==> src/rtl/hicore_rob_pkg.sv <==
// rtl/hicore_rob_pkg.sv - shared widths, entry record and helpers for the reorder buffer
package hicore_rob_pkg;

  localparam int RFIDX_W  = 5;
  localparam int CSRIDX_W = 12;
  localparam int REG_W    = 32;
  localparam int PC_W     = 32;
  localparam int EXCP_W   = 4;
  localparam int IRQ_W    = 3;
  localparam int WB_W     = PC_W + IRQ_W + EXCP_W;

  // One reorder-buffer slot; info is packed {pc, irq, excp}
  typedef struct packed {
    logic                valid;
    logic                done;
    logic                rd_need;
    logic [RFIDX_W-1:0]  rd_idx;
    logic [REG_W-1:0]    rd_data;
    logic                csr_need;
    logic [CSRIDX_W-1:0] csr_idx;
    logic [REG_W-1:0]    csr_data;
    logic                fence_i;
    logic                mret;
    logic [PC_W-1:0]     next_pc;
    logic [WB_W-1:0]     info;
  } rob_entry_t;

  // Exception bits sit in the least significant end of the info word
  function automatic logic [EXCP_W-1:0] info_excp(input logic [WB_W-1:0] info);
    return info[EXCP_W-1:0];
  endfunction

endpackage

==> src/rtl/hicore_rob_ctrl_if.sv <==
// rtl/hicore_rob_ctrl_if.sv - dispatch, writeback and retire signal bundle of the reorder buffer
interface hicore_rob_ctrl_if #(
  parameter int DEPTH = 8,
  parameter int TAG_W = 3
);
  import hicore_rob_pkg::*;

  logic                disp_valid;
  logic                disp_ready;
  logic [TAG_W-1:0]    disp_tag;
  logic                disp_rd_need;
  logic [RFIDX_W-1:0]  disp_rd_idx;
  logic                disp_csr_need;
  logic [CSRIDX_W-1:0] disp_csr_idx;
  logic                disp_fence_i_op;
  logic                disp_mret_op;
  logic [WB_W-1:0]     disp_info;

  logic                wb0_valid;
  logic [TAG_W-1:0]    wb0_tag;
  logic [REG_W-1:0]    wb0_rd_data;
  logic [REG_W-1:0]    wb0_csr_data;
  logic [PC_W-1:0]     wb0_next_pc;
  logic [EXCP_W-1:0]   wb0_excp;

  logic                wb1_valid;
  logic [TAG_W-1:0]    wb1_tag;
  logic [REG_W-1:0]    wb1_rd_data;
  logic [REG_W-1:0]    wb1_csr_data;
  logic [PC_W-1:0]     wb1_next_pc;
  logic [EXCP_W-1:0]   wb1_excp;

  logic                rob_valid;
  logic                rob_ready;
  logic                rob_rd_need;
  logic [RFIDX_W-1:0]  rob_rd_idx;
  logic [REG_W-1:0]    rob_rd_data;
  logic                rob_csr_need;
  logic [CSRIDX_W-1:0] rob_csr_idx;
  logic [REG_W-1:0]    rob_csr_data;
  logic                rob_fence_i_op;
  logic                rob_mret_op;
  logic [PC_W-1:0]     rob_next_pc;
  logic [WB_W-1:0]     rob_info;

  logic                flush;
  logic                rob_empty;
  logic                rob_full;
  logic [TAG_W:0]      rob_count;

  modport master (
    output disp_valid, disp_rd_need, disp_rd_idx, disp_csr_need, disp_csr_idx,
           disp_fence_i_op, disp_mret_op, disp_info,
           wb0_valid, wb0_tag, wb0_rd_data, wb0_csr_data, wb0_next_pc, wb0_excp,
           wb1_valid, wb1_tag, wb1_rd_data, wb1_csr_data, wb1_next_pc, wb1_excp,
           rob_valid, flush,
    input  disp_ready, disp_tag, rob_ready, rob_rd_need, rob_rd_idx, rob_rd_data,
           rob_csr_need, rob_csr_idx, rob_csr_data, rob_fence_i_op, rob_mret_op,
           rob_next_pc, rob_info, rob_empty, rob_full, rob_count
  );

  modport slave (
    input  disp_valid, disp_rd_need, disp_rd_idx, disp_csr_need, disp_csr_idx,
           disp_fence_i_op, disp_mret_op, disp_info,
           wb0_valid, wb0_tag, wb0_rd_data, wb0_csr_data, wb0_next_pc, wb0_excp,
           wb1_valid, wb1_tag, wb1_rd_data, wb1_csr_data, wb1_next_pc, wb1_excp,
           rob_valid, flush,
    output disp_ready, disp_tag, rob_ready, rob_rd_need, rob_rd_idx, rob_rd_data,
           rob_csr_need, rob_csr_idx, rob_csr_data, rob_fence_i_op, rob_mret_op,
           rob_next_pc, rob_info, rob_empty, rob_full, rob_count
  );

endinterface

==> src/rtl/hicore_rob_entry_ram.sv <==
// rtl/hicore_rob_entry_ram.sv - reorder-buffer slot array with dispatch write, two writeback merges and head read
module hicore_rob_entry_ram
  import hicore_rob_pkg::*;
#(
  parameter int DEPTH = 8,
  parameter int TAG_W = 3
) (
  input  logic              clk,
  input  logic              rst,
  input  logic              clear,
  input  logic              wr_en,
  input  logic [TAG_W-1:0]  wr_tag,
  input  rob_entry_t        wr_entry,
  input  logic              wb0_en,
  input  logic [TAG_W-1:0]  wb0_tag,
  input  logic [REG_W-1:0]  wb0_rd_data,
  input  logic [REG_W-1:0]  wb0_csr_data,
  input  logic [PC_W-1:0]   wb0_next_pc,
  input  logic [EXCP_W-1:0] wb0_excp,
  input  logic              wb1_en,
  input  logic [TAG_W-1:0]  wb1_tag,
  input  logic [REG_W-1:0]  wb1_rd_data,
  input  logic [REG_W-1:0]  wb1_csr_data,
  input  logic [PC_W-1:0]   wb1_next_pc,
  input  logic [EXCP_W-1:0] wb1_excp,
  input  logic              rd_clr_en,
  input  logic [TAG_W-1:0]  rd_tag,
  output rob_entry_t        rd_entry
);

  rob_entry_t mem [DEPTH];
  logic       wb0_hit;
  logic       wb1_hit;

  // Writebacks only land on live slots; port 1 yields to port 0 on a shared tag
  always_comb begin
    wb0_hit = wb0_en & mem[wb0_tag].valid;
    wb1_hit = wb1_en & mem[wb1_tag].valid & ~(wb0_en & (wb0_tag == wb1_tag));
  end

  assign rd_entry = mem[rd_tag];

  // Slot update: bulk clear dominates, otherwise dispatch fill, writeback merge and retire release
  always_ff @(posedge clk) begin
    if (rst || clear) begin
      for (int i = 0; i < DEPTH; i++) begin
        mem[i].valid <= 1'b0;
        mem[i].done  <= 1'b0;
      end
    end else begin
      for (int i = 0; i < DEPTH; i++) begin
        if (wr_en && (wr_tag == TAG_W'(i))) begin
          mem[i] <= wr_entry;
        end
        if (wb1_hit && (wb1_tag == TAG_W'(i))) begin
          mem[i].done               <= 1'b1;
          mem[i].rd_data            <= wb1_rd_data;
          mem[i].csr_data           <= wb1_csr_data;
          mem[i].next_pc            <= wb1_next_pc;
          mem[i].info[EXCP_W-1:0]   <= info_excp(mem[i].info) | wb1_excp;
        end
        if (wb0_hit && (wb0_tag == TAG_W'(i))) begin
          mem[i].done               <= 1'b1;
          mem[i].rd_data            <= wb0_rd_data;
          mem[i].csr_data           <= wb0_csr_data;
          mem[i].next_pc            <= wb0_next_pc;
          mem[i].info[EXCP_W-1:0]   <= info_excp(mem[i].info) | wb0_excp;
        end
        if (rd_clr_en && (rd_tag == TAG_W'(i))) begin
          mem[i].valid <= 1'b0;
        end
      end
    end
  end

endmodule

==> src/rtl/hicore_rob_ctrl.sv <==
// rtl/hicore_rob_ctrl.sv - reorder-buffer controller: in-order allocate, out-of-order complete, in-order retire
module hicore_rob_ctrl
  import hicore_rob_pkg::*;
#(
  parameter int DEPTH = 8,
  parameter int TAG_W = 3
) (
  input  logic                   clk,
  input  logic                   rst,
  hicore_rob_ctrl_if.slave       bus
);

  localparam logic [TAG_W:0] FULL_CNT = (TAG_W + 1)'(DEPTH);

  logic [TAG_W-1:0] head;
  logic [TAG_W-1:0] tail;
  logic [TAG_W:0]   count;
  logic             disp_ready_w;
  logic             rob_ready_w;
  logic             disp_fire;
  logic             retire_fire;
  rob_entry_t       head_entry;
  rob_entry_t       disp_entry;

  // Handshake qualification; readiness comes from registered state only
  always_comb begin
    disp_ready_w = (count != FULL_CNT);
    rob_ready_w  = head_entry.valid & head_entry.done;
    disp_fire    = bus.disp_valid & disp_ready_w;
    retire_fire  = bus.rob_valid & rob_ready_w;
  end

  // Fresh slot image from the dispatch fields; results arrive later by writeback
  always_comb begin
    disp_entry          = '0;
    disp_entry.valid    = 1'b1;
    disp_entry.done     = 1'b0;
    disp_entry.rd_need  = bus.disp_rd_need;
    disp_entry.rd_idx   = bus.disp_rd_idx;
    disp_entry.csr_need = bus.disp_csr_need;
    disp_entry.csr_idx  = bus.disp_csr_idx;
    disp_entry.fence_i  = bus.disp_fence_i_op;
    disp_entry.mret     = bus.disp_mret_op;
    disp_entry.info     = bus.disp_info;
  end

  // Pointer and occupancy tracking; flush rewinds everything to slot 0
  always_ff @(posedge clk) begin
    if (rst || bus.flush) begin
      head  <= '0;
      tail  <= '0;
      count <= '0;
    end else begin
      if (disp_fire) begin
        tail <= tail + TAG_W'(1);
      end
      if (retire_fire) begin
        head <= head + TAG_W'(1);
      end
      case ({disp_fire, retire_fire})
        2'b10:   count <= count + (TAG_W + 1)'(1);
        2'b01:   count <= count - (TAG_W + 1)'(1);
        default: count <= count;
      endcase
    end
  end

  hicore_rob_entry_ram #(
    .DEPTH (DEPTH),
    .TAG_W (TAG_W)
  ) u_ram (
    .clk          (clk),
    .rst          (rst),
    .clear        (bus.flush),
    .wr_en        (disp_fire),
    .wr_tag       (tail),
    .wr_entry     (disp_entry),
    .wb0_en       (bus.wb0_valid),
    .wb0_tag      (bus.wb0_tag),
    .wb0_rd_data  (bus.wb0_rd_data),
    .wb0_csr_data (bus.wb0_csr_data),
    .wb0_next_pc  (bus.wb0_next_pc),
    .wb0_excp     (bus.wb0_excp),
    .wb1_en       (bus.wb1_valid),
    .wb1_tag      (bus.wb1_tag),
    .wb1_rd_data  (bus.wb1_rd_data),
    .wb1_csr_data (bus.wb1_csr_data),
    .wb1_next_pc  (bus.wb1_next_pc),
    .wb1_excp     (bus.wb1_excp),
    .rd_clr_en    (retire_fire),
    .rd_tag       (head),
    .rd_entry     (head_entry)
  );

  assign bus.disp_ready     = disp_ready_w;
  assign bus.disp_tag       = tail;
  assign bus.rob_ready      = rob_ready_w;
  assign bus.rob_rd_need    = head_entry.rd_need;
  assign bus.rob_rd_idx     = head_entry.rd_idx;
  assign bus.rob_rd_data    = head_entry.rd_data;
  assign bus.rob_csr_need   = head_entry.csr_need;
  assign bus.rob_csr_idx    = head_entry.csr_idx;
  assign bus.rob_csr_data   = head_entry.csr_data;
  assign bus.rob_fence_i_op = head_entry.fence_i;
  assign bus.rob_mret_op    = head_entry.mret;
  assign bus.rob_next_pc    = head_entry.next_pc;
  assign bus.rob_info       = head_entry.info;
  assign bus.rob_empty      = (count == '0);
  assign bus.rob_full       = (count == FULL_CNT);
  assign bus.rob_count      = count;

endmodule
==> src/flat_wrapper.sv <==
// flat-port wrapper written by rule: the top's interface ports become plain ports
module hicore_rob_ctrl_flat import hicore_rob_pkg::*;
#(
  parameter int DEPTH = 8,
  parameter int TAG_W = 3
)
  (clk, rst, bus_disp_valid, bus_disp_rd_need, bus_disp_rd_idx, bus_disp_csr_need, bus_disp_csr_idx, bus_disp_fence_i_op, bus_disp_mret_op, bus_disp_info, bus_wb0_valid, bus_wb0_tag, bus_wb0_rd_data, bus_wb0_csr_data, bus_wb0_next_pc, bus_wb0_excp, bus_wb1_valid, bus_wb1_tag, bus_wb1_rd_data, bus_wb1_csr_data, bus_wb1_next_pc, bus_wb1_excp, bus_rob_valid, bus_flush, bus_disp_ready, bus_disp_tag, bus_rob_ready, bus_rob_rd_need, bus_rob_rd_idx, bus_rob_rd_data, bus_rob_csr_need, bus_rob_csr_idx, bus_rob_csr_data, bus_rob_fence_i_op, bus_rob_mret_op, bus_rob_next_pc, bus_rob_info, bus_rob_empty, bus_rob_full, bus_rob_count);
  hicore_rob_ctrl_if #(.DEPTH(DEPTH), .TAG_W(TAG_W)) bus_i ();
  input  logic clk;
  input  logic rst;
  input wire logic [$bits(bus_i.disp_valid)-1:0] bus_disp_valid;
  input wire logic [$bits(bus_i.disp_rd_need)-1:0] bus_disp_rd_need;
  input wire logic [$bits(bus_i.disp_rd_idx)-1:0] bus_disp_rd_idx;
  input wire logic [$bits(bus_i.disp_csr_need)-1:0] bus_disp_csr_need;
  input wire logic [$bits(bus_i.disp_csr_idx)-1:0] bus_disp_csr_idx;
  input wire logic [$bits(bus_i.disp_fence_i_op)-1:0] bus_disp_fence_i_op;
  input wire logic [$bits(bus_i.disp_mret_op)-1:0] bus_disp_mret_op;
  input wire logic [$bits(bus_i.disp_info)-1:0] bus_disp_info;
  input wire logic [$bits(bus_i.wb0_valid)-1:0] bus_wb0_valid;
  input wire logic [$bits(bus_i.wb0_tag)-1:0] bus_wb0_tag;
  input wire logic [$bits(bus_i.wb0_rd_data)-1:0] bus_wb0_rd_data;
  input wire logic [$bits(bus_i.wb0_csr_data)-1:0] bus_wb0_csr_data;
  input wire logic [$bits(bus_i.wb0_next_pc)-1:0] bus_wb0_next_pc;
  input wire logic [$bits(bus_i.wb0_excp)-1:0] bus_wb0_excp;
  input wire logic [$bits(bus_i.wb1_valid)-1:0] bus_wb1_valid;
  input wire logic [$bits(bus_i.wb1_tag)-1:0] bus_wb1_tag;
  input wire logic [$bits(bus_i.wb1_rd_data)-1:0] bus_wb1_rd_data;
  input wire logic [$bits(bus_i.wb1_csr_data)-1:0] bus_wb1_csr_data;
  input wire logic [$bits(bus_i.wb1_next_pc)-1:0] bus_wb1_next_pc;
  input wire logic [$bits(bus_i.wb1_excp)-1:0] bus_wb1_excp;
  input wire logic [$bits(bus_i.rob_valid)-1:0] bus_rob_valid;
  input wire logic [$bits(bus_i.flush)-1:0] bus_flush;
  output wire logic [$bits(bus_i.disp_ready)-1:0] bus_disp_ready;
  output wire logic [$bits(bus_i.disp_tag)-1:0] bus_disp_tag;
  output wire logic [$bits(bus_i.rob_ready)-1:0] bus_rob_ready;
  output wire logic [$bits(bus_i.rob_rd_need)-1:0] bus_rob_rd_need;
  output wire logic [$bits(bus_i.rob_rd_idx)-1:0] bus_rob_rd_idx;
  output wire logic [$bits(bus_i.rob_rd_data)-1:0] bus_rob_rd_data;
  output wire logic [$bits(bus_i.rob_csr_need)-1:0] bus_rob_csr_need;
  output wire logic [$bits(bus_i.rob_csr_idx)-1:0] bus_rob_csr_idx;
  output wire logic [$bits(bus_i.rob_csr_data)-1:0] bus_rob_csr_data;
  output wire logic [$bits(bus_i.rob_fence_i_op)-1:0] bus_rob_fence_i_op;
  output wire logic [$bits(bus_i.rob_mret_op)-1:0] bus_rob_mret_op;
  output wire logic [$bits(bus_i.rob_next_pc)-1:0] bus_rob_next_pc;
  output wire logic [$bits(bus_i.rob_info)-1:0] bus_rob_info;
  output wire logic [$bits(bus_i.rob_empty)-1:0] bus_rob_empty;
  output wire logic [$bits(bus_i.rob_full)-1:0] bus_rob_full;
  output wire logic [$bits(bus_i.rob_count)-1:0] bus_rob_count;
  assign bus_i.disp_valid = bus_disp_valid;
  assign bus_i.disp_rd_need = bus_disp_rd_need;
  assign bus_i.disp_rd_idx = bus_disp_rd_idx;
  assign bus_i.disp_csr_need = bus_disp_csr_need;
  assign bus_i.disp_csr_idx = bus_disp_csr_idx;
  assign bus_i.disp_fence_i_op = bus_disp_fence_i_op;
  assign bus_i.disp_mret_op = bus_disp_mret_op;
  assign bus_i.disp_info = bus_disp_info;
  assign bus_i.wb0_valid = bus_wb0_valid;
  assign bus_i.wb0_tag = bus_wb0_tag;
  assign bus_i.wb0_rd_data = bus_wb0_rd_data;
  assign bus_i.wb0_csr_data = bus_wb0_csr_data;
  assign bus_i.wb0_next_pc = bus_wb0_next_pc;
  assign bus_i.wb0_excp = bus_wb0_excp;
  assign bus_i.wb1_valid = bus_wb1_valid;
  assign bus_i.wb1_tag = bus_wb1_tag;
  assign bus_i.wb1_rd_data = bus_wb1_rd_data;
  assign bus_i.wb1_csr_data = bus_wb1_csr_data;
  assign bus_i.wb1_next_pc = bus_wb1_next_pc;
  assign bus_i.wb1_excp = bus_wb1_excp;
  assign bus_i.rob_valid = bus_rob_valid;
  assign bus_i.flush = bus_flush;
  assign bus_disp_ready = bus_i.disp_ready;
  assign bus_disp_tag = bus_i.disp_tag;
  assign bus_rob_ready = bus_i.rob_ready;
  assign bus_rob_rd_need = bus_i.rob_rd_need;
  assign bus_rob_rd_idx = bus_i.rob_rd_idx;
  assign bus_rob_rd_data = bus_i.rob_rd_data;
  assign bus_rob_csr_need = bus_i.rob_csr_need;
  assign bus_rob_csr_idx = bus_i.rob_csr_idx;
  assign bus_rob_csr_data = bus_i.rob_csr_data;
  assign bus_rob_fence_i_op = bus_i.rob_fence_i_op;
  assign bus_rob_mret_op = bus_i.rob_mret_op;
  assign bus_rob_next_pc = bus_i.rob_next_pc;
  assign bus_rob_info = bus_i.rob_info;
  assign bus_rob_empty = bus_i.rob_empty;
  assign bus_rob_full = bus_i.rob_full;
  assign bus_rob_count = bus_i.rob_count;
  hicore_rob_ctrl #(.DEPTH(DEPTH), .TAG_W(TAG_W)) u_core (.clk(clk), .rst(rst), .bus(bus_i));
endmodule
==> config.mk <==
export PLATFORM = asap7
export DESIGN_NAME = hicore_rob_ctrl_flat
export DESIGN_NICKNAME = d
export VERILOG_FILES = /design/src/rtl/hicore_rob_pkg.sv /design/src/rtl/hicore_rob_ctrl_if.sv /design/src/rtl/hicore_rob_entry_ram.sv /design/src/rtl/hicore_rob_ctrl.sv /design/src/flat_wrapper.sv
export SDC_FILE = /design/constraint.sdc
export NUM_CORES = 2
export LEC_CHECK = 0
export BUFFER_PORTS_ARGS = -buffer_cell BUFx4_ASAP7_75t_R
export CORE_UTILIZATION = 55
export CORNER = BC
export CTS_BUF_LIST = BUFx4_ASAP7_75t_R BUFx8_ASAP7_75t_R BUFx16f_ASAP7_75t_R
export DETAILED_ROUTE_END_ITERATION = 8
export HOLD_SLACK_MARGIN = 10.0
export PLACE_DENSITY = 0.75
export SETUP_SLACK_MARGIN = 10.0
export SLEW_MARGIN = 20
export SYNTH_ARGS = -nofsm -noshare
export SYNTH_HDL_FRONTEND = slang
export SYNTH_HIERARCHICAL = 1
export SYNTH_MINIMUM_KEEP_SIZE = 0
export SYNTH_SLANG_ARGS = --single-unit
==> constraint.sdc <==
# times in ps, capacitances in fF
create_clock -name clk -period 420 [get_ports clk]
set_clock_uncertainty 15 [all_clocks]
set_input_delay 63 -clock clk [delete_from_list [all_inputs] [get_ports clk]]
set_output_delay 63 -clock clk [all_outputs]
set_load 0.5 [all_outputs]
# Yosys cells after proc, flatten, opt, wreduce, memory -nomap -nowiden
# Memories as Yosys holds them, arrays and structs flattened. A register that Yosys moved wholly into a read port is not among the register bits.
# Index checks and enable logic that the tools add are counted.
dict set report totals {
  n_memories 1
  ramBits 1264
  inputBits 273
  out_inout_bits 167
  word_cells 397
  ff_bits 10
}
# name depth word_bits read_ports rd_clocked_by_memory_dff wr line
set memory_table {}
lappend memory_table {u_core.u_ram.mem 8 158 11 1 8 hicore_rob_entry_ram.sv:31} ;# rob_entry_t mem [DEPTH];
dict set report op_classes {
  addsub 4
  n_reduce_logical 39
  mux 197
  eq_ne 33
  bitwise_logic 120
}
# cell n
set ops {}
lappend ops {{2-to-1 mux 32 bit} 48}
lappend ops {{2-to-1 mux 1 bit} 122}
lappend ops {{bitwise OR 1 bit} 96}
lappend ops {{2-to-1 mux 4 bit} 16}
lappend ops {{bitwise OR 4 bit} 16}
lappend ops {{equality test 3 bit (second input constant)} 16}
lappend ops {{logical AND 1 bit} 32}
lappend ops {{equality test 3 x 2 -> 1 bit (second input constant)} 8}
lappend ops {{2-to-1 mux 2 bit} 8}
lappend ops {{equality test 3 x 1 -> 1 bit (second input constant)} 4}
lappend ops {{logical NOT 3 bit} 4}
lappend ops {{case mux 4 bit (2 select lines)} 1}
lappend ops {{bitwise AND 1 bit} 7}
lappend ops {{adder 3 x 1 -> 3 bit (second input constant)} 2}
lappend ops {{2-to-1 mux 3 bit} 2}
lappend ops {{adder 4 x 1 -> 4 bit (second input constant)} 1}
lappend ops {{equality test 4 bit (second input constant)} 1}
lappend ops {{logical NOT 4 bit} 1}
lappend ops {{!= test 4 bit (second input constant)} 1}
lappend ops {{subtractor 4 x 1 -> 4 bit (second input constant)} 1}
lappend ops {{equality test 3 bit} 1}
lappend ops {{equality test 2 x 1 -> 1 bit (second input constant)} 1}
lappend ops {{equality test 2 bit (second input constant)} 1}
lappend ops {{nonzero test 2 bit} 1}
lappend ops {{2 further kinds} 2}

# Logic depth before layout (Yosys ltp)
dict set report depth {
  depth_word 10
  mapped_depth 19
  mapped_depth_nobuf 16
}

# Cells and area by module
# The synthesis kept the hierarchy.
# mod area_each_um2 seq_area_each_um2 cells_per_inst n_inst
set by_module_without_submodules {}
lappend by_module_without_submodules {hicore_rob_entry_ram 1030.514 368.582 8278 1}
lappend by_module_without_submodules {hicore_rob_ctrl 8.558 2.916 68 1}

# Worst setup path before layout
# Ideal clock, no wire load.
dict set report synth_path {
  path_type {register to register}
  from {register, netlist name u_core/head[0]}
  to {register u_core.count[2] (netlist: u_core/bus.rob_count[2])}
  n_path_buf 4
  arrival_time_ps 353.3
  synth_period_minus_slack_ps 383.3
  required_time_ps 389.9
  path_stages_with_launch 19
  setup_slack_ps 36.7
  setup_time_ps 15.1
  cell_sequence {DFFHQNx1 > INVx1 > BUFx2 > BUFx2 > BUFx2 > BUFx2 > OA211x2 > AO221x1 > OA21x2 > AND2x4 > NAND2x2 > INVx4 > AND2x2 > FAx1 > AO31x2 > AOI211x1 > AO21x1 > XNOR2x1 > AND2x2}
}
# element line
set synth_lines {}
lappend synth_lines {{end signal: assignment} hicore_rob_ctrl.sv:61} ;# 2'b10: count <= count + (TAG_W + 1)'(1);
lappend synth_lines {{end signal: assignment} hicore_rob_ctrl.sv:62} ;# 2'b01: count <= count - (TAG_W + 1)'(1);
lappend synth_lines {{end signal: assignment} hicore_rob_ctrl.sv:63} ;# default: count <= count;
lappend synth_lines {{end: declaration} hicore_rob_ctrl.sv:17} ;# logic [TAG_W:0] count;

==> out/metrics.yaml <==
drive_gt1_share_pct: 33.2
core.rowCount: 160
synth_comb_area_leader: "compound AO/OA/AOI/OAI gates"
hold_violations: 0
setup_tns_ps: -442
stdcell_count: 10153
die_y_um: 45.5
clk_pin_slew_ps: 19
cts_buffers: 70
synth_area_leaders: "DFFHQNx1, AO21x1, AO221x1"
worstPathRequired_ps: 473
wirelength_um: 34400
dp_hpwl_um: 19000
grt.total_usage_pct: 18.8
syn_avg_cell_area_um2: 0.124
ant_nets: 0
async_flop_share_pct: 0
grt_pass1_vias: 78276
critPathMaxStageDelay_ps: 78
synth_seq_cells: 1274
nNetsFinal: 9974
grt_start_max_net_pins: 114
setup_viol: 43
hold_class: "reg -> reg"
yosys_warnings: 34
dr.pass1.iters: 5
finalCritPeriodShare_pct: 105
violations: "slew limit, setup timing"
drcViolationCount: 0
worstSetupEndpointType: "register"
cpMaxStageDelayCell: "AO22x1"
crit_type: "in -> reg"
wl_m3_um: 16100
yosys.area_share.adder_pct: 0.0196
cp_max_fo: 73
fin_ws_ps: -23.1
p_leak_uw: 0.773
core_mm2: 0.00188
worst_slew_pin_slew_ps: 515
finish.utilization_pct: 63.1
cts_max_level: 3
slew_headroom_pct: -60.8
maxCapViolations: 0
peakVddDrop_uv: 7770
crit_chain: "BUFx2 -> BUFx4 -> NOR2x1 -> AND2x2 -> AND4x2 -> BUFx6f -> AO22x1 -> AO221x1"
vias_per_cell: 8.95
die_w_um: 45.5
wire_per_inst_um: 3.38
drt-m2-wl_um: 10600
netlist_instances: 8346
grt_pass1_wl_um: 48000
synth_compound_area_share_pct: 37.3
whs_ps: 20.7
fill_cells: 9492
maxSlewViolCount: 87
place_congestion: 0.602
synth_top_flop_cell: "DFFHQNx1"
synth_top_area_cell: "DFFHQNx1"
n_antenna_cell: 0
period_needed_ps: 443
maxUsedRoutingLayer: "M7"
yosys.area_share.simple_pct: 17.5
cp-start-kind: "input port"
yosysUniqueCellTypes: 51
fmax_ghz: 2.26
clkSinkCount: 1274
power.total_uw: 13200
seq_area_frac_synth_pct: 35.8
drt_iter0_markers: 2939
p_per_area_mw_per_mm2: 11100
place_inst: 9293
cp.arrival_ps: 497
fp.dieArea_mm2: 0.00207
rsz0062_at_grt: "true"
synthXorXnorAreaFrac_pct: 0.160
cts_buffer_depth: 3
cts-root-buf: "BUFx16f"
port_buffers: 439
insertion_delay_ps: 79
outcome: "finished, violations left"
syn_area_mm2: 0.00104
synth_top_cell_area_share_pct: 35.8
routed-wl-m4_um: 6040
grt-ovfl-total: 0
cts_tree: "done"
area_delta_synth_final_pct: 13.9
num_io_pins: 440
dr_total_vias: 90850
initial_core_util_pct: 55.4
==> cell type report <==
type	instances	area [µm²]	share of cell area, %
clock buffers	109	29.2	2.47
clock inverters	15	2.06	0.174
inverters	752	33.3	2.81
multi-input cells	5456	575	48.6
flip-flops and latches	1274	372	31.4
well taps	401	11.7	0.988
tie cells	774	33.9	2.86
repair buffers	1370	127	10.7
repair inverters	2	0.175	0.0148
==> flip-flops by register name (all words and copies together), names as in the netlist <==
signal,flops
u_core/u_ram/mem,1264
u_core/head,3
u_core/bus.disp_tag,3
u_core/bus.rob_count,4
==> power breakdown <==
part | internal [µW] | leakage (µW) | switching, µW
Sequential | 5990 | 0.189 | 474
Clock | 1960 | 0.0300 | 1750
Combinational | 1790 | 0.554 | 1230
==> routing by layer <==
layer / track usage, % / vias to the layer above
M1: - / 31995
M2: 42.4 / 48233
M3: 38.2 / 9442
M4: 6.36 / 1121
M5: 4.63 / 46
M6: 0.0682 / 13
M7: 0.233 / -
==> repair_timing <==
item | CTS | global route
gates resized for setup | 64 | 79
setup buffers | 6 | 24
gates cloned | 3 | 10
hold endpoints to repair | 1260 | 0
hold buffers | 692 | 0
setup endpoints to repair | 156 | 133
pin swaps | 22 | 64
==> metrics by stage <==
step                cell area [µm²]  setup slack (ps)
floorplan                      1070              36.7
global placement               1090              35.9
detailed placement             1090              33.4
CTS                            1180              4.06
global route                   1180             -13.5
finish                         1180             -23.1
==> cells by family after synthesis <==
| group | after synthesis |
|---|---|
| other | 2 |
| adder cells (fa/ha/maj) | 1 |
| AO/OA/AOI/OAI | 3383 |
| AND/OR/NAND/NOR | 2062 |
| flip-flops | 1274 |
| XOR/XNOR | 10 |
| buffers and inverters | 1614 |
==> critical path, delay by kind of cell <==
| kind | cells | cell delay (ps) |
|---|---|---|
| and+or+nand+nor | 3 | 105 |
| buffers and inverters | 3 | 57 |
| AOI/OAI and AO/OA | 2 | 103 |
==> synthesized netlist by cell type (4+ instances only) <==
library cell,number
AND2x2,671
AND3x1,508
AND4x1,10
AO21x1,1392
AO221x1,558
AO222x2,82
AO22x1,139
AO32x1,4
AOI211x1,4
AOI21x1,47
AOI22x1,78
BUFx2,836
BUFx3,20
BUFx4f,5
DFFHQNx1,1274
INVx1,749
NAND2x1,232
NOR2x1,516
OA211x2,478
OA21x2,233
OA222x2,110
OA22x2,67
OAI21x1,99
OAI22x1,86
OR2x2,25
OR3x1,69
OR4x1,11
OR5x1,5
XNOR2x1,4
==> placed cells by master, fill, tap and decap left out, drive strengths merged <==
| cell | n |
|---|---|
| AO222 | 82 |
| AND2 | 674 |
| AO31 | 1 |
| BUF | 1479 |
| AOI211 | 4 |
| AOI21 | 47 |
| AO211 | 1 |
| AND4 | 10 |
| AOI22 | 78 |
| NOR2 | 516 |
| OA211 | 478 |
| AO21 | 1393 |
| NOR3 | 2 |
| AO221 | 558 |
| DFFHQN | 1274 |
| TIEHI | 5 |
| OR5 | 5 |
| TIELO | 769 |
| XOR2 | 3 |
| FA | 1 |
| AND3 | 509 |
| AND5 | 4 |
| AO32 | 4 |
| INV | 766 |
| OAI22 | 86 |
| NAND3 | 1 |
| OR3 | 70 |
| OR2 | 25 |
| AO22 | 139 |
| OA22 | 67 |
| OR4 | 12 |
| OA222 | 110 |
| CKINVDC | 3 |
| XNOR2 | 7 |
| NAND2 | 234 |
| OA33 | 3 |
| OA21 | 233 |
| OAI21 | 99 |
==> path summary, 6_finish.rpt <==
| kind | from | end | slack [ps] | cells past startpoint |
|---|---|---|---|---|
| max | rst | u_core/u_ram/mem[4][99] | -23 | 8 |
| min | u_core/u_ram/mem[5][131] | u_core/u_ram/mem[5][131] | 21 | 1 |
| max reg2reg | u_core/u_ram/mem[6][157] | u_core/u_ram/mem[4][99] | -14 | 7 |
| min reg2reg | u_core/u_ram/mem[5][131] | u_core/u_ram/mem[5][131] | 21 | 1 |
Note: power is estimated with default switching activity, not from simulation.
